`src/rtl/motor_enable_ctrl.sv`:
```
// H-bridge enable controller: PWM drive from duty commands, trip-off on oc_flag,
// cooldown/retry with latched lockout. Define SOFT_START_EN to add the RAMP soft-start state.
module motor_enable_ctrl #(
   parameter int unsigned PWM_PERIOD       = 1000,
   parameter int unsigned DUTY_W           = 10,
   parameter int unsigned COOLDOWN_CYCLES  = 50_000_000,
   parameter int unsigned MAX_RETRIES      = 3,
   parameter int unsigned RAMP_STEP_CYCLES = 10_000
) (
   input  logic                               clk,
   input  logic                               reset,
   input  logic                               oc_flag,
   input  logic                               run_a,
   input  logic                               run_b,
   input  logic [DUTY_W-1:0]                  duty_a,
   input  logic [DUTY_W-1:0]                  duty_b,
   input  logic                               clear_fault,
   output logic                               ENA,
   output logic                               ENB,
   output logic                               fault,
   output logic                               locked_out,
   output logic [$clog2(MAX_RETRIES+1)-1:0]   retry_count
);

   localparam int unsigned PWM_W   = (PWM_PERIOD > 1) ? $clog2(PWM_PERIOD) : 1;
   localparam int unsigned CNT_W   = (COOLDOWN_CYCLES > 1) ? $clog2(COOLDOWN_CYCLES) : 1;
   localparam int unsigned RETRY_W = $clog2(MAX_RETRIES+1);

   localparam logic [PWM_W-1:0]   PWM_LAST  = PWM_W'(PWM_PERIOD - 1);
   localparam logic [CNT_W-1:0]   CNT_LAST  = CNT_W'(COOLDOWN_CYCLES - 1);
   localparam logic [RETRY_W-1:0] RETRY_MAX = RETRY_W'(MAX_RETRIES);

   typedef enum logic [2:0] {
      S_IDLE,
      S_RAMP,
      S_RUN,
      S_FAULT_COOL,
      S_LOCKOUT
   } state_e;

   state_e               state_q, state_d;
   logic [PWM_W-1:0]     pwm_q, pwm_d;
   logic [CNT_W-1:0]     cnt_q, cnt_d;
   logic [RETRY_W-1:0]   retry_q, retry_d, retry_inc;
   logic                 ena_q, ena_d, enb_q, enb_d;
   logic                 fault_q, fault_d, lock_q, lock_d;
   logic                 trip, drive;
   logic [31:0]          lim, eff_a, eff_b;

`ifdef SOFT_START_EN
   localparam int unsigned RAMP_W = $clog2(PWM_PERIOD + 1);
   localparam int unsigned STEP_W = (RAMP_STEP_CYCLES > 1) ? $clog2(RAMP_STEP_CYCLES) : 1;
   localparam logic [STEP_W-1:0] STEP_LAST = STEP_W'(RAMP_STEP_CYCLES - 1);

   logic [RAMP_W-1:0] ramp_q, ramp_d;
   logic [STEP_W-1:0] step_q, step_d;
   localparam state_e S_ENTRY = S_RAMP;
`else
   localparam state_e S_ENTRY = S_RUN;

   // Ramp step length has no effect without soft-start.
   if (RAMP_STEP_CYCLES == 0) begin : g_no_ramp_step
   end
`endif

   // Free-running PWM frame counter.
   always_comb begin : pwm_comb
      pwm_d = (pwm_q == PWM_LAST) ? '0 : pwm_q + PWM_W'(1);
   end

   always_comb begin : fsm_comb
      state_d   = state_q;
      cnt_d     = cnt_q;
      retry_d   = retry_q;
      trip      = 1'b0;
      retry_inc = (retry_q == RETRY_MAX) ? retry_q : retry_q + RETRY_W'(1);
`ifdef SOFT_START_EN
      ramp_d    = ramp_q;
      step_d    = step_q;
`endif

      case (state_q)
         S_IDLE: begin
            cnt_d = '0;
`ifdef SOFT_START_EN
            ramp_d = '0;
            step_d = '0;
`endif
            if ((run_a || run_b) && !oc_flag) begin
               state_d = S_ENTRY;
            end
         end
`ifdef SOFT_START_EN
         S_RAMP: begin
            if (oc_flag) begin
               trip = 1'b1;
            end else if (!(run_a || run_b)) begin
               state_d = S_IDLE;
            end else begin
               if (step_q == STEP_LAST) begin
                  step_d = '0;
                  ramp_d = ramp_q + RAMP_W'(1);
               end else begin
                  step_d = step_q + STEP_W'(1);
               end
               if (32'(ramp_d) >= PWM_PERIOD) begin
                  state_d = S_RUN;
                  cnt_d   = '0;
               end
            end
         end
`endif
         S_RUN: begin
            // cnt_q counts consecutive clean RUN clocks and saturates at the window end.
            if (oc_flag) begin
               trip = 1'b1;
            end else if (!(run_a || run_b)) begin
               state_d = S_IDLE;
            end else if (cnt_q == CNT_LAST) begin
               retry_d = '0;
            end else begin
               cnt_d = cnt_q + CNT_W'(1);
            end
         end
         S_FAULT_COOL: begin
            if (cnt_q == CNT_LAST) begin
               cnt_d = '0;
               if (!oc_flag) begin
                  state_d = S_IDLE;
               end
            end else begin
               cnt_d = cnt_q + CNT_W'(1);
            end
         end
         S_LOCKOUT: begin
            if (clear_fault && !oc_flag) begin
               state_d = S_IDLE;
               retry_d = '0;
            end
         end
         default: begin
            state_d = S_IDLE;
         end
      endcase

      if (trip) begin
         retry_d = retry_inc;
         cnt_d   = '0;
         state_d = (retry_inc == RETRY_MAX) ? S_LOCKOUT : S_FAULT_COOL;
      end
   end

   // Outputs are computed from the next state so a trip removes drive at the same edge.
   always_comb begin : out_comb
      drive = (state_d == S_RUN) || (state_d == S_RAMP);
      lim   = PWM_PERIOD;
`ifdef SOFT_START_EN
      if (state_d == S_RAMP) begin
         lim = 32'(ramp_d);
      end
`endif
      eff_a   = (32'(duty_a) < lim) ? 32'(duty_a) : lim;
      eff_b   = (32'(duty_b) < lim) ? 32'(duty_b) : lim;
      ena_d   = run_a && drive && (32'(pwm_d) < eff_a);
      enb_d   = run_b && drive && (32'(pwm_d) < eff_b);
      fault_d = (state_d == S_FAULT_COOL) || (state_d == S_LOCKOUT);
      lock_d  = (state_d == S_LOCKOUT);
   end

   always_ff @(posedge clk) begin : regs
      if (reset) begin
         state_q <= S_IDLE;
         pwm_q   <= '0;
         cnt_q   <= '0;
         retry_q <= '0;
         ena_q   <= 1'b0;
         enb_q   <= 1'b0;
         fault_q <= 1'b0;
         lock_q  <= 1'b0;
`ifdef SOFT_START_EN
         ramp_q  <= '0;
         step_q  <= '0;
`endif
      end else begin
         state_q <= state_d;
         pwm_q   <= pwm_d;
         cnt_q   <= cnt_d;
         retry_q <= retry_d;
         ena_q   <= ena_d;
         enb_q   <= enb_d;
         fault_q <= fault_d;
         lock_q  <= lock_d;
`ifdef SOFT_START_EN
         ramp_q  <= ramp_d;
         step_q  <= step_d;
`endif
      end
   end

   assign ENA         = ena_q;
   assign ENB         = enb_q;
   assign fault       = fault_q;
   assign locked_out  = lock_q;
   assign retry_count = retry_q;

endmodule
```
`config.mk`:
```
export PLATFORM = asap7
export DESIGN_NAME = motor_enable_ctrl
export DESIGN_NICKNAME = d
export VERILOG_FILES = /design/src/rtl/motor_enable_ctrl.sv
export SDC_FILE = /design/constraint.sdc
export NUM_CORES = 1
export LEC_CHECK = 0
export ABC_CLOCK_PERIOD_IN_PS = 300
export BUFFER_PORTS_ARGS = -buffer_cell BUFx4_ASAP7_75t_R
export CAP_MARGIN = 20
export CORE_ASPECT_RATIO = 1.5
export CORE_MARGIN = 1
export CORE_UTILIZATION = 54
export CORNER = TC
export DETAILED_ROUTE_END_ITERATION = 8
export GPL_ROUTABILITY_DRIVEN = 0
export PLACE_DENSITY = 0.85
export SETUP_SLACK_MARGIN = 10.0
export SKIP_CTS_REPAIR_TIMING = 1
export SLEW_MARGIN = 0
export SYNTH_ARGS = -nofsm -noshare
export SYNTH_HDL_FRONTEND = slang
export SYNTH_SLANG_ARGS = --single-unit
```
`constraint.sdc`:
```
# times in ps, capacitances in fF
create_clock -name clk -period 300 [get_ports clk]
set_input_delay 45 -clock clk [delete_from_list [all_inputs] [get_ports clk]]
set_output_delay 45 -clock clk [all_outputs]
set_load 1 [all_outputs]
```
**After elaboration in Yosys (flattened, before gate mapping)**

Index checks and enable logic that the tools add are counted.

- Output and inout port bits: 6
- Register bits after elaboration: 45
- Input bits: 26

- Reduce and logical (&&, ||, !) cells: 16
- $lt $le $gt $ge: 4
- Eq/ne operators: 18
- Add/sub/neg operators: 3
- Muxes and demuxes: 26

Operators with widths:

| kind | count |
|---|---|
| 2-to-1 mux 26 bit | 4 |
| case mux 26 bit (3 select lines) | 1 |
| 2-to-1 mux 10 bit | 3 |
| adder 26 x 1 -> 26 bit (second input constant) | 1 |
| equality test 26 bit (second input constant) | 1 |
| 2-to-1 mux 3 bit | 8 |
| < comparator 10 bit | 2 |
| < comparator 10 bit (second input constant) | 2 |
| equality test 3 x 2 -> 1 bit (second input constant) | 4 |
| 2-to-1 mux 2 bit | 6 |
| inequality test 3 bit (second input constant) | 4 |
| case mux 3 bit (4 select lines) | 1 |
| adder 10 x 1 -> 10 bit (second input constant) | 1 |
| equality test 10 bit (second input constant) | 1 |
| equality test 3 bit (second input constant) | 2 |
| logical AND 1 bit | 6 |
| inequality test 2 bit (second input constant) | 3 |
| nonzero test 3 bit | 2 |
| AND reduction 5 bit | 1 |
| equality test 2 bit (second input constant) | 2 |
| case mux 2 bit (2 select lines) | 1 |
| AND reduction 4 bit | 1 |
| equality test 3 x 1 -> 1 bit (second input constant) | 1 |
| zero test 3 bit | 1 |
| 5 further kinds | 8 |

**Logic depth before layout (Yosys ltp)**

Gate-level depths: netlist (run 1).

- Depth after elaboration: 9
- Depth in mapped cells: 9
- Depth with buffers taken out: 7

**Least setup slack after synthesis (run 1)**

No wires, ideal clock.

- Path type: reg2reg
- From: reg cnt_q[0]
- To: reg cnt_q[25]
- Setup slack: -31.6 ps
- Stages on the path, launching flop included: 8
- Library setup time: 17.3 ps
- Path buffers: 0
- Data arrival time: 314.3 ps
- Required time: 282.7 ps
- Cell sequence: DFFHQNx1 OR3x1 OR3x1 OR3x1 AO211x2 OR5x1 XOR2x2 AND2x2

- Cells in the longest elaborated chain, start to end: 5

Ends and longest elaborated chain:

| what | line | RTL |
|---|---|---|
| from (decl) | 43 | `logic [CNT_W-1:0] cnt_q, cnt_d;` |
| from (signal assigned) | 187 | `cnt_q <= cnt_d;` |
| adder 26 x 1 -> 26 bit | 122, 132 |  |
| 2-to-1 mux 26 bit | 119 | `end else if (cnt_q == CNT_LAST) begin` |
| 2-to-1 mux 26 bit | 117 | `end else if (!(run_a \|\| run_b)) begin` |
| 2-to-1 mux 26 bit | 115 | `if (oc_flag) begin` |
| case mux 26 bit (3 select lines) | 82 | `case (state_q)` |

Parallel ways exist; a longest one is shown, timed or not. The select of a mux whose other input is x is not followed.
A chain may end at the register's enable or synchronous reset.

**Worst setup path after layout (run 1)**

- From: reg cnt_q[3]
- To: reg cnt_q[16]

The elaborated chain is that of the path after synthesis.

==> results.sh, run 1 <==
export IMPL_drt_pass1_iter_count=4
export IMPL_grt_start_max_net_pins=13
export IMPL_syn_avg_cell_area_sq_um=0.128
export IMPL_setup_violations=11
export IMPL_post_route_period_util_pct=105
export IMPL_die_x_um=9.06
export IMPL_h_tree_depth=2
export IMPL_path_class="reg2reg"
export IMPL_netSwitchingFraction_pct=25.1
export IMPL_final_cells=488
export IMPL_hold_viol=0
export IMPL_period_needed_ps=316
export IMPL_synth_async_reset_ratio_pct=0
export IMPL_cp_max_fo=6
export IMPL_required_ps=344
export IMPL_p_per_area_nw_per_um2=6250
export IMPL_core_area_sq_um=72.0
export IMPL_yosys_warnings=1
export IMPL_synth_top_cell_by_area="DFFHQNx1"
export IMPL_final_core_util_pct=72.4
export IMPL_ir_drop_uv=2200
export IMPL_synth_cell_types=39
export IMPL_dp_cells=474
export IMPL_rsz0062_at_grt="yes"
export IMPL_cts_buffers=5
export IMPL_end_kind="flip-flop"
export IMPL_synth_area_sq_um=40.4
export IMPL_maxSlewHeadroom_pct=77.8
export IMPL_cts_sinks=44
export IMPL_clock_skew_ps=5.64
export IMPL_top_layer_used="M5"
export IMPL_m4_length_um=66
export IMPL_clkTransAtPathRegs_ps=39
export IMPL_worst_pin_slew_ps=71.0
export IMPL_die_h_um=12.6
export IMPL_vias_per_cell=6.64
export IMPL_rows=38
export IMPL_status="complete, but fails checks"
export IMPL_synth_flop_cell="DFFHQNx1"
export IMPL_initial_core_util_pct=56.1
export IMPL_nets=438
export IMPL_critPathLaunch="cnt_q[3]"
export IMPL_hold_start="reset"
export IMPL_wirelength_um=836
export IMPL_grt_pass1_wl_mm=1.33
export IMPL_design_area_sq_um=52.2
export IMPL_worstPathArrival_ps=360
export IMPL_cts_tree="built"
export IMPL_grt_overflow=0
export IMPL_drcViolationCount=0
export IMPL_clock_latency_ps=55
export IMPL_synthTopCellsByArea="DFFHQNx1 (32%), OR3x1 (5.2%), AND3x1 (5.0%)"
export IMPL_areaGrowthSynthToFinish_pct=29.1
export IMPL_synth_seq_area_share_pct=31.8
export IMPL_setup_tns_ps=-105
export IMPL_cpMostUsedCell="OR3x1"
export IMPL_place_hpwl_um=669
export IMPL_wl_m3_um=500
export IMPL_comb_power_share_pct=18.7
export IMPL_drt_iter0_drc=61
export IMPL_cp_top_family="simple AND/OR/NAND/NOR gates"
export IMPL_seq_power_share_pct=54.6
export IMPL_pwr_share_clk_pct=26.6
export IMPL_r2r_start="cnt_q[3]"
export IMPL_drv_slew=0
export IMPL_synth_top_area_share_pct=31.8
export IMPL_pre_cts_slack_ps=-12.6
export IMPL_port_buffer_count=31
export IMPL_grt_pass1_vias=3218
export IMPL_crit_slowest_cell="DFFHQNx1"
export IMPL_power_switching_mw=0.0817
export IMPL_cp_num_buf_inv=0
export IMPL_ioPinCount=32
export IMPL_m2_length_um=242
export IMPL_power_leakage_nw=54.8
export IMPL_hp_class="in2reg"
export IMPL_drive_above_1_share_pct=48.5
export IMPL_syn_inst=316
export IMPL_placed_cell_area_sq_um=50.3
export IMPL_ant_nets=0
export IMPL_start_kind="flip-flop"
export IMPL_ys_ff_latch=44
export IMPL_cts_root_buf="BUFx2"
export IMPL_synth_fp_nets=342
export IMPL_timing_hold_ws_ps=14.4
export IMPL_diodes=0
export IMPL_max_stage_delay_ps=61
export IMPL_die_area_sq_um=114
export IMPL_nFillCells=338
export IMPL_worstPathCellList="OR3x1 > OR3x1 > OR3x1 > AO211x2 > OR4x1 > XOR2x2 > AND2x2"
export IMPL_setup_slack_ps=-16.3
export IMPL_grt_usage_pct=8.92
export IMPL_wire_per_inst_um=1.71
export IMPL_p_int_mw=0.244
export IMPL_fmax_ghz=3.16
export IMPL_clk_path_buf_depth=2
export IMPL_violations="setup timing"
export IMPL_cap_violations=0
export IMPL_via_count=3239
export IMPL_p_total_mw=0.326
-- kinds of logic (layout without fill, tap and decap cells) --
group / Yosys count / count (layout) / synth area share (%)
XOR/XNOR: 14 / 14 / 5.63
buffers and inverters: 41 / 137 / 5.85
AO/OA/AOI/OAI: 82 / 82 / 25.2
AND/OR/NAND/NOR: 131 / 131 / 30.2
flip-flops: 44 / 44 / 31.8
adder cells (fa/ha/maj): 4 / 4 / 1.30
-- final timing paths --
check                        end  slack [ps]  depth (start not counted)
setup / recovery       cnt_q[16]         -16                          7
hold reg to reg   retry_count[0]          69                          2
setup reg to reg       cnt_q[16]         -16                          7
hold / removal          pwm_q[5]          14                          2
-- routing by layer --
metal / track usage, % / up-vias
M7: 0 / -
M6: 0 / 0
M5: 2.95 / 0
M4: 2.87 / 25
M3: 21.6 / 142
M2: 15.1 / 1747
M1: - / 1325
-- cell usage after synthesis (2+ instances only) --
cell,n
DFFHQNx1,44
INVx1,29
OR3x1,24
AND3x1,23
AND2x2,22
OA21x2,15
NAND2x1,14
OAI21x1,14
NOR2x1,13
AO21x1,12
OA211x2,12
OR2x2,9
OR4x1,9
XOR2x2,9
AND4x1,7
AO221x1,5
AOI21x1,5
BUFx2,5
MAJx2,4
NOR3x1,4
AND5x1,3
AO211x2,3
AO31x2,3
AO32x1,3
BUFx3,3
XNOR2x2,3
BUFx6f,2
OA22x2,2
OA33x2,2
OAI22x1,2
OR5x1,2
XOR2x1,2
-- power groups by stage --
stage	Combinational, mW	Sequential (mW)	Clock [mW]
3_3_place_gp	0.0588	0.186	0
3_5_place_dp	0.0595	0.186	0
4_1_cts	0.0596	0.178	0.0879
5_1_grt	0.0634	0.178	0.0931
6_report	0.0610	0.178	0.0867
2_1_floorplan	0.0372	0.186	0
-- sequential cells by signal (all words and copies together) (netlist names) --
name,count
ENB,1
ENA,1
cnt_q,26
pwm_q,10
state_q,3
retry_count,2
fault,1
-- placed cells by master (no fill, tap or decap), drive strengths merged --
cell type and n:
AND2 22, AND3 23, AND4 7, AND5 3, AO21 13, AO211 3, AO221 5, AO31 3
AO32 3, AOI21 5, AOI211 1, AOI22 1, BUF 107, DFFHQN 44, INV 30, MAJ 4
NAND2 14, NAND3 1, NOR2 13, NOR3 4, OA21 15, OA211 12, OA22 2, OA31 1
OA33 2, OAI21 14, OAI22 2, OR2 9, OR3 24, OR4 9, OR5 2, XNOR2 3
XOR2 11
-- area by class of cell --
type                       count  area, sq um  area share [%]
timing repair buffer         100         9.37            18.0
multi-input combinational    231         25.8            49.4
sequential                    44         12.8            24.6
clock buffer                   7        0.642            1.23
tap                           76         2.22            4.25
inverter                      30         1.33            2.54
No activity file was read; power rests on OpenSTA's default activity.
==> inputs of run 2 (changes only) <==
--- a/config.mk
+++ b/config.mk
@@ -15,6 +15,7 @@
 export DETAILED_ROUTE_END_ITERATION = 8
 export GPL_ROUTABILITY_DRIVEN = 0
 export PLACE_DENSITY = 0.85
+export RECOVER_POWER = 50
 export SETUP_SLACK_MARGIN = 10.0
 export SKIP_CTS_REPAIR_TIMING = 1
 export SLEW_MARGIN = 0
==> run 2 against run 1 <==
Net effect:
- the run still ends with setup timing unresolved
- cell area is 0.39% lower
- core utilization is 0.28 points lower
- worst hold slack hardly changed
- via count hardly changed
- register-to-register slack hardly changed
- global-route usage stayed put
- wire length stayed put
- first-iteration DRC count is 11% higher
- worst setup slack worse by 0.25 ps
- cell count stayed put
- combinational power is 1% lower
- maximum frequency hardly changed
- critical path type unchanged
- critical endpoint unchanged
==> results.sh, run 2 (same netlist as run 1, synthesis figures left out) <==
export IMPL_status="complete, but fails checks"
export IMPL_violations="setup timing"
export IMPL_critPathLaunch="cnt_q[3]"
export IMPL_drt_pass1_iter_count=4
export IMPL_m2_length_um=244
export IMPL_core_area_sq_um=72.0
export IMPL_nFillCells=343
export IMPL_final_cell_mix="BUFx3 (61), DFFHQNx1 (44), BUFx4 (31), INVx1 (29)"
export IMPL_drv_slew=0
export IMPL_grt_pass1_wl_mm=1.33
export IMPL_grt_start_max_net_pins=13
export IMPL_worst_pin_slew_ps=72.0
export IMPL_clock_latency_ps=56
export IMPL_drt_iter0_drc=68
export IMPL_port_buffer_count=31
export IMPL_worst_path_stages=7
export IMPL_largest_register_ffs=26
export IMPL_regToRegSetupSlack_ps=-17
export IMPL_top_register="cnt_q"
export IMPL_end_kind="flip-flop"
export IMPL_nets=438
export IMPL_required_ps=344
export IMPL_ir_drop_uv=2200
export IMPL_hold_viol=0
export IMPL_grt_pass1_vias=3218
export IMPL_wire_per_inst_um=1.71
export IMPL_areaGrowthSynthToFinish_pct=28.6
export IMPL_cts_sinks=44
export IMPL_wirelength_um=836
export IMPL_cts_root_buf="BUFx2"
export IMPL_cp_top_family="simple AND/OR/NAND/NOR gates"
export IMPL_wl_m3_um=499
export IMPL_via_count=3242
export IMPL_final_core_util_pct=72.1
export IMPL_dp_cells=474
export IMPL_ff2ff_path_depth=7
export IMPL_design_area_sq_um=51.9
export IMPL_cp_max_fo=6
export IMPL_cts_tree="built"
export IMPL_clk_path_buf_depth=2
export IMPL_post_route_period_util_pct=106
export IMPL_setup_violations=11
export IMPL_vias_per_cell=6.64
export IMPL_largestRegisters="cnt_q (26), pwm_q (10), state_q (3)"
export IMPL_final_cells=488
export IMPL_die_h_um=12.6
export IMPL_cp_num_buf_inv=0
export IMPL_reg2reg_to="cnt_q[16]"
export IMPL_rsz0062_at_grt="yes"
export IMPL_fmax_ghz=3.16
export IMPL_placed_cell_area_sq_um=50.3
export IMPL_cts_buffers=5
export IMPL_grt_usage_pct=8.92
export IMPL_clock_skew_ps=5.79
export IMPL_h_tree_depth=2
export IMPL_worstPathArrival_ps=361
export IMPL_drcViolationCount=0
export IMPL_r2r_start="cnt_q[3]"
export IMPL_layout_commonest_cell="BUFx3"
export IMPL_timing_hold_ws_ps=14.4
export IMPL_cpMostUsedCell="OR3x1"
export IMPL_m4_length_um=63
export IMPL_max_stage_delay_ps=61
export IMPL_die_x_um=9.06
export IMPL_p_total_mw=0.325
export IMPL_rows=38
export IMPL_place_hpwl_um=669
export IMPL_p_per_area_nw_per_um2=6260
export IMPL_hp_class="in2reg"
export IMPL_maxSlewHeadroom_pct=77.5
export IMPL_ioPinCount=32
export IMPL_period_needed_ps=317
export IMPL_setup_tns_ps=-108
export IMPL_drive_above_1_share_pct=48.3
export IMPL_path_class="reg2reg"
export IMPL_pre_cts_slack_ps=-12.6
export IMPL_crit_slowest_cell="DFFHQNx1"
export IMPL_worstPathCellList="OR3x1 > OR3x1 > OR3x1 > AO211x2 > OR4x1 > XOR2x2 > AND2x2"
export IMPL_diodes=0
export IMPL_clkTransAtPathRegs_ps=39
export IMPL_crit_end="cnt_q[16]"
export IMPL_start_kind="flip-flop"
export IMPL_setup_slack_ps=-16.5
export IMPL_initial_core_util_pct=56.1
export IMPL_cap_violations=0
export IMPL_power_leakage_nw=54.5
export IMPL_grt_overflow=0
export IMPL_die_area_sq_um=114
export IMPL_ant_nets=0
==> run 2: cell count changes in the layout (fill, tap and decap cells not counted) <==
cell,previous run,this run
BUFx2,6,11
BUFx3,66,61
NOR3x2,1,0
NOR3x1,3,4
==> run 2: how the worst min path moves through the flow <==
| stage | start | endpoint | cells past startpoint |
|---|---|---|---|
| 2_1_floorplan | oc_flag | cnt_q[0] | 2 |
| 3_3_place_gp | retry_count[0] | retry_count[0] | 2 |
| 3_5_place_dp | retry_count[0] | retry_count[0] | 2 |
| 4_1_cts | reset | pwm_q[5] | 2 |
| 5_1_grt | reset | pwm_q[5] | 2 |
| 6_report | reset | pwm_q[5] | 2 |
==> run 2: area by class of cell <==
class                      instances  area, sq um  share of cell area [%]
tap                               76         2.22                    4.27
inverter                          30         1.33                    2.55
timing repair buffer             100         9.30                    17.9
sequential                        44         12.8                    24.7
multi-input combinational        231         25.6                    49.3
clock buffer                       7        0.642                    1.23
==> run 2: routing by layer <==
layer | part of all wire [%] | global-route usage, %
M2 | 29 | 15.1
M3 | 60 | 21.6
M4 | 7.5 | 2.87
M5 | 3.3 | 2.95
M6 | 0 | 0
M7 | 0 | 0
==> run 2: power breakdown <==
| group | switching, mW | leakage (nW) | internal [mW] | total (mW) |
|---|---|---|---|---|
| logic | 0.0268 | 44.1 | 0.0334 | 0.0603 |
| clock network | 0.0526 | 0.716 | 0.0342 | 0.0868 |
| registers | 0.00215 | 9.67 | 0.176 | 0.178 |
| total | 0.0816 | 54.5 | 0.243 | 0.325 |
